$ cat src/rtl/decode_stage.sv
// Decode stage: field extraction, operand fetch with writeback forwarding,
// register scoreboard for RAW/WAW interlock, and a 1-deep output register.
module decode_stage #(
  parameter int NREG = 32
) (
  input  logic        clk,
  input  logic        rst,
  input  logic        in_valid,
  output logic        in_ready,
  input  logic [31:0] instr,
  output logic [4:0]  read_reg_1,
  output logic [4:0]  read_reg_2,
  input  logic [31:0] rd1,
  input  logic [31:0] rd2,
  input  logic        reg_write,
  input  logic [4:0]  write_reg,
  input  logic [31:0] write_data,
  output logic        out_valid,
  input  logic        out_ready,
  output logic [31:0] out_op1,
  output logic [31:0] out_op2,
  output logic [31:0] out_imm,
  output logic [4:0]  out_dest,
  output logic        out_wen,
  output logic [5:0]  out_opcode,
  output logic [5:0]  out_funct,
  output logic        out_illegal
);

  logic [5:0]  opcode;
  logic [4:0]  rs, rt, rd;
  logic [15:0] imm16;

  assign opcode = instr[31:26];
  assign rs     = instr[25:21];
  assign rt     = instr[20:16];
  assign rd     = instr[15:11];
  assign imm16  = instr[15:0];

  assign read_reg_1 = rs;
  assign read_reg_2 = rt;

  logic is_r, is_alui, is_logi, is_lw, is_st, is_j;
  assign is_r    = opcode == 6'h00;
  assign is_alui = opcode == 6'h08;
  assign is_logi = opcode == 6'h0C || opcode == 6'h0D;
  assign is_lw   = opcode == 6'h23;
  assign is_st   = opcode == 6'h2B || opcode == 6'h04;
  assign is_j    = opcode == 6'h02;

  logic       use_rs, use_rt, has_dest, illegal;
  logic [4:0] dest_f;

  always_comb begin
    use_rs   = 1'b0;
    use_rt   = 1'b0;
    has_dest = 1'b0;
    illegal  = 1'b0;
    dest_f   = rt;
    unique case (1'b1)
      is_r: begin
        use_rs   = 1'b1;
        use_rt   = 1'b1;
        has_dest = 1'b1;
        dest_f   = rd;
      end
      is_alui, is_logi, is_lw: begin
        use_rs   = 1'b1;
        has_dest = 1'b1;
      end
      is_st: begin
        use_rs = 1'b1;
        use_rt = 1'b1;
      end
      is_j: ;
      default: illegal = 1'b1;
    endcase
  end

  logic [31:0] imm;
  assign imm = is_j    ? {6'b0, instr[25:0]} :
               is_logi ? {16'b0, imm16} :
                         {{16{imm16[15]}}, imm16};

  logic       wen;
  logic [4:0] dest;
  assign wen  = has_dest && dest_f != 5'd0;
  assign dest = wen ? dest_f : 5'd0;

  // A writeback in flight this cycle beats the stale register-file read
  logic        wb_rs, wb_rt, wb_dst;
  logic [31:0] op1, op2;
  assign wb_rs  = reg_write && write_reg == rs;
  assign wb_rt  = reg_write && write_reg == rt;
  assign wb_dst = reg_write && write_reg == dest_f;
  assign op1 = rs == 5'd0 ? 32'd0 : wb_rs ? write_data : rd1;
  assign op2 = rt == 5'd0 ? 32'd0 : wb_rt ? write_data : rd2;

  logic [NREG-1:0] pending, pend_nxt;
  logic            hazard, accept;

  assign hazard = (use_rs && pending[rs] && !wb_rs) ||
                  (use_rt && pending[rt] && !wb_rt) ||
                  (has_dest && pending[dest_f] && !wb_dst);

  assign in_ready = (!out_valid || out_ready) && !hazard;
  assign accept   = in_valid && in_ready;

  // Clear first so a same-cycle set on the same register wins
  always_comb begin
    pend_nxt = pending;
    if (reg_write)
      pend_nxt[write_reg] = 1'b0;
    if (accept && wen)
      pend_nxt[dest] = 1'b1;
    pend_nxt[0] = 1'b0;
  end

  always_ff @(posedge clk or negedge rst) begin
    if (!rst) begin
      pending     <= '0;
      out_valid   <= 1'b0;
      out_op1     <= '0;
      out_op2     <= '0;
      out_imm     <= '0;
      out_dest    <= '0;
      out_wen     <= 1'b0;
      out_opcode  <= '0;
      out_funct   <= '0;
      out_illegal <= 1'b0;
    end else begin
      pending <= pend_nxt;
      if (accept) begin
        out_valid   <= 1'b1;
        out_op1     <= op1;
        out_op2     <= op2;
        out_imm     <= imm;
        out_dest    <= dest;
        out_wen     <= wen;
        out_opcode  <= opcode;
        out_funct   <= instr[5:0];
        out_illegal <= illegal;
      end else if (out_ready) begin
        out_valid <= 1'b0;
      end
    end
  end

endmodule

$ cat config.mk
export PLATFORM = ihp-sg13g2
export DESIGN_NAME = decode_stage
export DESIGN_NICKNAME = d
export VERILOG_FILES = /design/src/rtl/decode_stage.sv
export SDC_FILE = /design/constraint.sdc
export NUM_CORES = 1
export LEC_CHECK = 0
export ABC_CLOCK_PERIOD_IN_PS = 7300
export BUFFER_PORTS_ARGS = -buffer_cell sg13g2_buf_4
export CORE_ASPECT_RATIO = 0.75
export CORE_MARGIN = 20
export CORE_UTILIZATION = 40
export DETAILED_ROUTE_END_ITERATION = 6
export PLACE_DENSITY = 0.57
export SYNTH_ARGS = -nofsm -noshare
export SYNTH_HDL_FRONTEND = slang
export SYNTH_SLANG_ARGS = --single-unit
$ cat constraint.sdc
create_clock -name clk -period 7.3 [get_ports clk]
set_input_delay 1.46 -clock clk [delete_from_list [all_inputs] [get_ports clk]]
set_output_delay 1.46 -clock clk [all_outputs]
set_load 0.02 [all_outputs]
==> results_dict.tcl, run 1 <==
set metrics [dict create \
    syn_inst 1660 \
    hold_end "out_valid$_DFFE_PN0P_" \
    avgViaCountPerCell 7.00 \
    finalHoldWorstSlack_ns 0.334 \
    place_inst 1934 \
    grt_max_degree 17 \
    crit_chain "buf_4, nor4_2, nand3_1, nand2_2, mux2_1, a21o_1, a221oi_1, nor3_2, nor2_1, buf_4" \
    layout_common_cells "o21ai_1, buf_1, buf_4, nand4_1, dfrbpq_1" \
    firstDrtPassIters 5 \
    violations "fanout limit" \
    crit_family "simple AND/OR/NAND/NOR gates" \
    p_per_area_mw_per_mm2 103 \
    path_buf_inv 2 \
    diodes 0 \
    rsz0062_at_grt "no" \
    io_pins 265 \
    worstMarginPinSlew_ns 1.02 \
    slew_violations 0 \
    ys_types 35 \
    timing.final.ws_setup_ns 2.14 \
    required_ns 5.84 \
    drcViolationCount 0 \
    crit_fanout 8 \
    start_util_pct 40.7 \
    clockBufferDepth 3 \
    post-route-min-period_ns 5.16 \
    cts-root-buf "buf_8" \
    setup_tns_ns 0 \
    rows 54 \
    vias 13900 \
    drv_fanout 1 \
    ys_seq_area_share_pct 29.0 \
    setup_viol 0 \
    timing.rr.start "pending[11]$_DFF_PN0_" \
    routed_wirelength_um 69400 \
    start_kind "primary input" \
    die_area_mm2 0.0784 \
    crit_path_end_kind "output pin" \
    drive_above_1_share_pct 16.0 \
    worstRegToRegCells 15 \
    power_mw 2.81 \
    taps 0 \
    dieWidth_um 317 \
    leakage_nw 1990 \
    grt_pass1_vias 13900 \
    final_nets 2123 \
    overflow 0 \
    gp_congestion 0.587 \
    min_from "out_valid$_DFFE_PN0P_" \
    yosysWarnings 1 \
    ir_worst_vdd_uv 2250 \
    syn_nets 1798 \
    critical_path_class "in2out" \
    layoutNonFillerInstCount 1991 \
    hold_path_depth 2 \
    crit_path_max_incr_delay_ns 0.44 \
    cts_buffers 49 \
    fin_skew_ns 0.00948 \
    cts_setup_buffers 0 \
    die_h_um 247 \
    grt_pass1_wl_um 103000 \
    clkTransAtPathRegs_ns 0.03 \
    hold_class "reg2reg" \
    io_buffer_count 264 \
    reg2reg_slack_ns 4.32 \
    cpMaxStageDelayCell "a221oi_1" \
    ys_ff_latch 136 \
    ctsResizeCount 0 \
    htreeDepth 5 \
    drt_iter0_drc 843 \
    area_growth_pct 18.4 \
    synthFlopType "dfrbpq_1" \
    dp.final_hpwl_um 56100 \
    preCtsSetupSlack_ns 2.23 \
    crit_top_cell "buf_4" \
    antenna_found_initial 0 \
    core_mm2 0.0564 \
    r2r_end "out_op2[12]$_DFFE_PN0P_" \
    clkLatencyLatePin_ns 0.38 \
    outcome "complete, but fails checks" \
    tritoncts "done" \
    finalHoldViolCount 0 \
    period_share_pct 70.7 \
    final_common_cell "o21ai_1" \
    worst_ep_arrival_time_ns 3.70 \
    grtUsageTotal_pct 11.2 \
    synthesis.area_mm2 0.0230 \
    max_freq_mhz 194 \
    slew_headroom_pct 59.3 \
    maxCapViolCount 0 \
    syn-mean-instance-area_um2 13.8 \
    drtAntennaViolNets 0 \
    wire_per_inst_um 34.8 \
    postCtsHoldBufs 0 \
    clock-sinks 136 \
]
-- flip-flops by register name, indices dropped and copies added (netlist names) --
register,cells
out_op1,32
out_op2,32
pending,31
out_imm,22
out_opcode,6
out_dest,5
out_funct,5
out_illegal,1
out_valid,1
out_wen,1
-- worst min-delay path: stages, from the launching register on --
cell	delay [ns]
dfrbpq_1	0.18
nand2b_1	0.07
o21ai_1	0.05
-- layout make-up --
class                      instances  area (um^2)
fill                            3401        29200
multi-input combinational       1135        12500
sequential                       136         6660
timing repair buffer             541         5840
clock buffer                      49         1500
inverter                         122          664
clock inverter                     8         43.5
-- per-layer routing --
layer / wire, um / global-route usage (%) / vias to the layer above
Metal5: 191 / 0.0749 / -
Metal4: 2820 / 0.216 / 16
Metal2: 31700 / 24.5 / 6646
Metal1: - / - / 6771
Metal3: 34600 / 20.5 / 498
-- logic make-up (layout without fill, tap and decap cells) --
group | Yosys count | in the layout | share of synthesized area (%)
mux | 98 | 98 | 8.87
compound gates | 329 | 329 | 13.4
flops | 136 | 136 | 29.0
buf+inv | 389 | 720 | 16.6
xor+xnor | 15 | 15 | 0.948
simple gates | 693 | 693 | 31.1
-- metrics by stage --
| step | utilization, % | cell area (um^2) |
|---|---|---|
| floorplan | - | 23000 |
| global route | 48.2 | 27200 |
| CTS | 48.2 | 27200 |
| finish | 48.2 | 27200 |
| detailed placement | 45.4 | 25600 |
| global placement | 45.4 | 25600 |
-- Yosys cell counts (all sizes together), types with 7 or more instances --
cell type,number,area share (%)
nand4,220,10
dfrbpq,136,29
o21ai,288,11
nand2b,11,0.43
xnor2,7,0.44
and2,10,0.40
buf,267,14
nand2,118,3.8
a21o,12,0.66
mux4,13,2.2
nor2b,15,0.61
xor2,8,0.51
nor4,10,0.52
or4,107,6.8
mux2,85,6.7
nor3,111,4.4
a21oi,13,0.51
inv,122,2.9
and3,7,0.39
nand3b,12,0.66
nand3,46,1.8
a22oi,10,0.47
nor2,20,0.65
-- worst max-delay path by stage --
stage	startpoint	endpoint	cells past startpoint
global placement	instr[26]	in_ready	10
CTS	instr[26]	in_ready	10
finish	instr[26]	in_ready	10
detailed placement	instr[26]	in_ready	10
global route	instr[26]	in_ready	10
floorplan	instr[26]	in_ready	15
-- power by group --
group	total, mW	switching (mW)	internal [mW]
Sequential	1.22	0.0756	1.14
Combinational	0.637	0.362	0.275
Clock	0.948	0.294	0.653
Total	2.81	0.731	2.07
Power figures use the tool's default switching activity.
==> run 2, diff against run 1 <==
ABC_CLOCK_PERIOD_IN_PS = 5350   (was 7300)
clock period = 5.35 ns   (was 7.3 ns; I/O delays follow)
==> results_dict.tcl, run 2 (synthesized netlist as in run 1, its figures left out) <==
set metrics [dict create \
    final_common_cell "o21ai_1" \
    required_ns 4.28 \
    area_growth_pct 18.6 \
    period_share_pct 80.2 \
    finalHoldViolCount 0 \
    timing.rr.start "pending[19]$_DFF_PN0_" \
    drive_above_1_share_pct 16.0 \
    cts_setup_buffers 0 \
    critPathLaunch "instr[26]" \
    postCtsHoldBufs 0 \
    avgViaCountPerCell 6.90 \
    rows 54 \
    min_from "out_valid$_DFFE_PN0P_" \
    maxCapViolCount 0 \
    grtUsageTotal_pct 11.3 \
    crit_path_max_incr_delay_ns 0.34 \
    layoutNonFillerInstCount 1996 \
    reg_top3 "out_op1 x32, out_op2 x32, pending x31" \
    dieWidth_um 317 \
    crit_path_end_kind "output pin" \
    preCtsSetupSlack_ns 1.12 \
    grt_pass1_vias 14100 \
    start_kind "primary input" \
    tritoncts "done" \
    diodes 0 \
    taps 0 \
    wire_per_inst_um 34.7 \
    overflow 0 \
    final_nets 2128 \
    start_util_pct 40.7 \
    hold_class "reg2reg" \
    hold_path_depth 2 \
    crit_fanout 8 \
    multiInputGateArea_mm2 0.0125 \
    utilization_pct 48.2 \
    cts-root-buf "buf_8" \
    layout_common_cells "o21ai_1, buf_1, buf_4, nand4_1, dfrbpq_1" \
    clock-sinks 136 \
    seqCellArea_mm2 0.00666 \
    fin_skew_ns 0.0109 \
    ctsResizeCount 0 \
    post-route-min-period_ns 4.29 \
    violations "fanout limit" \
    worstRegToRegCells 15 \
    crit_chain "buf_4, or4_1, buf_1, o21ai_1, nand2_2, xnor2_1, nand4_1, o21ai_1, nor3_2, nor2_1, buf_4" \
    fillers 3422 \
    drv_fanout 1 \
    drt_iter0_drc 898 \
    vias 13800 \
    setup_tns_ns 0 \
    outcome "complete, but fails checks" \
    finalHoldWorstSlack_ns 0.333 \
    leakage_nw 1980 \
    power_mw 3.83 \
    place_inst 1939 \
    worst_ep_arrival_time_ns 3.22 \
    grt_max_degree 17 \
    slew_violations 0 \
    drcViolationCount 0 \
    reg2reg_slack_ns 2.42 \
    antenna_found_initial 0 \
    hold_end "out_valid$_DFFE_PN0P_" \
    routed_wirelength_um 69300 \
    timing.final.ws_setup_ns 1.06 \
    clockBufferDepth 3 \
    max_freq_mhz 233 \
    io_pins 265 \
    slew_headroom_pct 63.8 \
    setup_viol 0 \
    io_buffer_count 264 \
    p_per_area_mw_per_mm2 141 \
    drtAntennaViolNets 0 \
    die_h_um 247 \
    critical_path_class "in2out" \
    cts_buffers 49 \
    die_area_mm2 0.0784 \
    firstDrtPassIters 5 \
    final_cell_area_mm2 0.0272 \
    grt_pass1_wl_um 103000 \
    cpMaxStageDelayCell "o21ai_1" \
    clkTransAtPathRegs_ns 0.03 \
    r2r_end "out_op2[14]$_DFFE_PN0P_" \
    gp_congestion 0.573 \
    dp.final_hpwl_um 56400 \
    core_mm2 0.0564 \
    dpl_cell_area_mm2 0.0257 \
    clkLatencyLatePin_ns 0.38 \
    rsz0062_at_grt "no" \
    htreeDepth 5 \
    worstMarginPinSlew_ns 0.909 \
    ir_worst_vdd_uv 2970 \
]
-- run 2: worst max-delay path by stage --
stage                     endpoint  slack (ns)  cells after the start
after global placement    in_ready        1.22                     11
after global routing      in_ready        0.88                     11
after CTS                 in_ready        1.11                     11
final                     in_ready        1.06                     11
after floorplan           in_ready        1.55                     15
after detailed placement  in_ready        1.12                     11
-- run 2: critical path, delay by kind of cell --
family | cells | cell delay (ns)
AND/OR/NAND/NOR | 5 | 0.99
XOR/XNOR | 1 | 0.12
buffers and inverters | 3 | 0.38
AO/OA/AOI/OAI | 2 | 0.65
-- run 2: final cells by class --
| type | count | share of cell area (%) |
|---|---|---|
| repair buffers | 546 | 21.6 |
| multi-input cells | 1135 | 45.8 |
| flip-flops and latches | 136 | 24.5 |
| inverters | 122 | 2.44 |
| clock inverters | 8 | 0.160 |
| clock buffers | 49 | 5.52 |
-- run 2: where the power goes --
| part | internal [mW] | switching, mW |
|---|---|---|
| Clock | 0.891 | 0.401 |
| Combinational | 0.377 | 0.493 |
| Sequential | 1.56 | 0.105 |
| Total | 2.83 | 0.998 |
-- run 2: metal layers --
layer	vias up	wire [um]	global-route usage (%)	part of all wire, %
Metal1	6783	-	-	-
Metal2	6520	31600	24.4	46
Metal3	451	34800	20.7	50
Metal4	21	2510	0.124	3.6
Metal5	-	421	0.145	0.61
==> run 3, diff against run 2 <==
ABC_AREA = 1   (was default)
ABC_CLOCK_PERIOD_IN_PS = 4100   (was 5350)
PLACE_DENSITY = 0.61   (was 0.57)
clock period = 4.1 ns   (was 5.35 ns; I/O delays follow)
==> results_dict.tcl, run 3 <==
set metrics [dict create \
    outcome "complete, but fails checks" \
    violations "fanout limit" \
    drv_fanout 1 \
    maxCapViolCount 0 \
    final_nets 1563 \
    overflow 0 \
    final_cell_area_mm2 0.0203 \
    p_per_area_mw_per_mm2 225 \
    slew_headroom_pct 81.4 \
    die_h_um 210 \
    power_frac_comb_pct 18.0 \
    timing.final.ws_setup_ns 0.637 \
    core_mm2 0.0377 \
    ir_worst_vdd_uv 5810 \
    synth_top_area_cell "dfrbpq_1" \
    post-route-min-period_ns 3.46 \
    htreeDepth 5 \
    cpMaxStageDelayCell "nand3_1" \
    crit_chain "buf_4, nor3_2, nand3_1, nand2_2, nand2_1, buf_1, nand2_2, nor2_1, nor2_1, nand2_1, a21oi_1, nand2_1, nand2_2, nor2_2, nor2_1, buf_4" \
    drt_iter0_drc 523 \
    drtAntennaViolNets 0 \
    swShare_pct 22.1 \
    drive_above_1_share_pct 25.8 \
    start_kind "primary input" \
    power_frac_clock_pct 36.2 \
    hold_end "out_imm[7]$_DFFE_PN0P_" \
    r2r_end "out_op1[5]$_DFFE_PN0P_" \
    pwr-share-seq_pct 45.8 \
    worst_ep_arrival_time_ns 2.64 \
    max_freq_mhz 289 \
    setup_tns_ns 0 \
    start_util_pct 41.0 \
    period_share_pct 84.5 \
    ctsResizeCount 0 \
    crit_path_end_kind "output pin" \
    crit_path_max_incr_delay_ns 0.32 \
    finalHoldViolCount 0 \
    rows 44 \
    worstRegToRegCells 15 \
    finalHoldWorstSlack_ns 0.299 \
    layout_common_cells "buf_4, o21ai_1, dfrbpq_1, buf_1, nor2_1" \
    yosysWarnings 1 \
    wire_per_inst_um 29.9 \
    clkLatencyLatePin_ns 0.38 \
    cts_buffers 49 \
    power_mw 4.58 \
    setup_viol 0 \
    drcViolationCount 0 \
    grt_pass1_wl_um 63800 \
    dp.final_hpwl_um 35200 \
    leakage_nw 1240 \
    final_common_cell "buf_4" \
    io_buffer_count 264 \
    taps 0 \
    reg2reg_slack_ns 1.91 \
    cts_setup_buffers 0 \
    dieWidth_um 267 \
    reg_top3 "out_op1 x32, out_op2 x32, pending x31" \
    min_from "out_imm[7]$_DFFE_PN0P_" \
    fin_skew_ns 0.0155 \
    synth.most_common_cell "o21ai_1" \
    required_ns 3.28 \
    rsz0062_at_grt "no" \
    routed_wirelength_um 42800 \
    die_area_mm2 0.0561 \
    area_growth_pct 31.6 \
    synthesis.area_mm2 0.0155 \
    synth_top_area_share_pct 43.1 \
    utilization_pct 54.0 \
    synthFlopType "dfrbpq_1" \
    antenna_found_initial 0 \
    ys_seq_area_share_pct 43.1 \
    worstMarginPinSlew_ns 0.465 \
    gp_congestion 0.612 \
    fillers 2132 \
    vias 8478 \
    grtUsageTotal_pct 9.90 \
    timing.rr.start "pending[10]$_DFF_PN0_" \
    intPower_mw 3.57 \
    multiInputGateArea_mm2 0.00690 \
    avgViaCountPerCell 5.92 \
    crit_fanout 8 \
    hold_class "reg2reg" \
    syn_nets 1227 \
    ys_ff_latch 136 \
    dpl_cell_area_mm2 0.0188 \
    preCtsSetupSlack_ns 0.627 \
    syn_inst 1089 \
    ys_types 31 \
    layoutNonFillerInstCount 1431 \
    slew_violations 0 \
    hold_path_depth 2 \
    firstDrtPassIters 4 \
    postCtsHoldBufs 0 \
    cts-root-buf "buf_8" \
    diodes 0 \
    power_switching_mw 1.01 \
    tritoncts "done" \
    grt_pass1_vias 8707 \
    grt_max_degree 17 \
    yosys-top-cells-area "dfrbpq_1, o21ai_1, a21oi_1, nor2_1, nand2_1" \
    io_pins 265 \
    clock-sinks 136 \
    place_inst 1374 \
    clkTransAtPathRegs_ns 0.03 \
    syn-mean-instance-area_um2 14.2 \
    seqCellArea_mm2 0.00666 \
    critical_path_class "in2out" \
    clockBufferDepth 3 \
    synth_common_cells "o21ai_1, dfrbpq_1, nor2_1" \
]
run 3: cell types whose count changed after synthesis, sizes merged, moves of 100 or more:
cell / change
nand4: -182
nor3: -100
buf: -165
or4: -107
o21ai: -119
run 3: worst max-delay path, delay by kind of cell:
kind / cells / cell delay, ns
simple gates: 12 / 1.36
buf+inv: 3 / 0.37
compound gates: 1 / 0.09
run 3: power by group through the flow:
stage | Sequential [mW] | Clock [mW] | Combinational (mW)
final | 2.10 | 1.66 | 0.825
after global routing | 2.12 | 1.74 | 0.890
after global placement | 2.11 | 0 | 0.824
after floorplan | 2.19 | 0 | 0.339
after detailed placement | 2.11 | 0 | 0.830
after CTS | 2.10 | 1.67 | 0.832
run 3: layer usage:
metal | track usage [%] | vias up | routed length (um)
Metal1 | - | 4389 | -
Metal2 | 22.1 | 3908 | 20400
Metal3 | 17.9 | 177 | 21400
Metal4 | 0.0617 | 4 | 917
Metal5 | 0 | - | 71
run 3: cells by family after synthesis:
logic type,after synthesis,share of synthesized area (%)
AO/OA/AOI/OAI,299,18.6
XOR/XNOR,4,0.376
buffers and inverters,186,12.2
flip-flops,136,43.1
AND/OR/NAND/NOR,464,25.7
run 3: cell type report:
cell class / count / area share, %
clock inverter: 8 / 0.214
clock buffer: 49 / 7.40
sequential: 136 / 32.8
multi-input combinational: 767 / 34.0
timing repair buffer: 387 / 23.4
inverter: 84 / 2.31
run 3: how the worst max path moves through the flow:
stage                    from                 endpoint  cells past startpoint
global route        instr[31]                 in_ready                     14
floorplan           instr[28]                 in_ready                     14
global placement    instr[28]  out_op1[12]$_DFFE_PN0P_                     20
CTS                 instr[28]                 in_ready                     17
finish              instr[31]                 in_ready                     16
detailed placement  instr[28]  out_op1[12]$_DFFE_PN0P_                     21
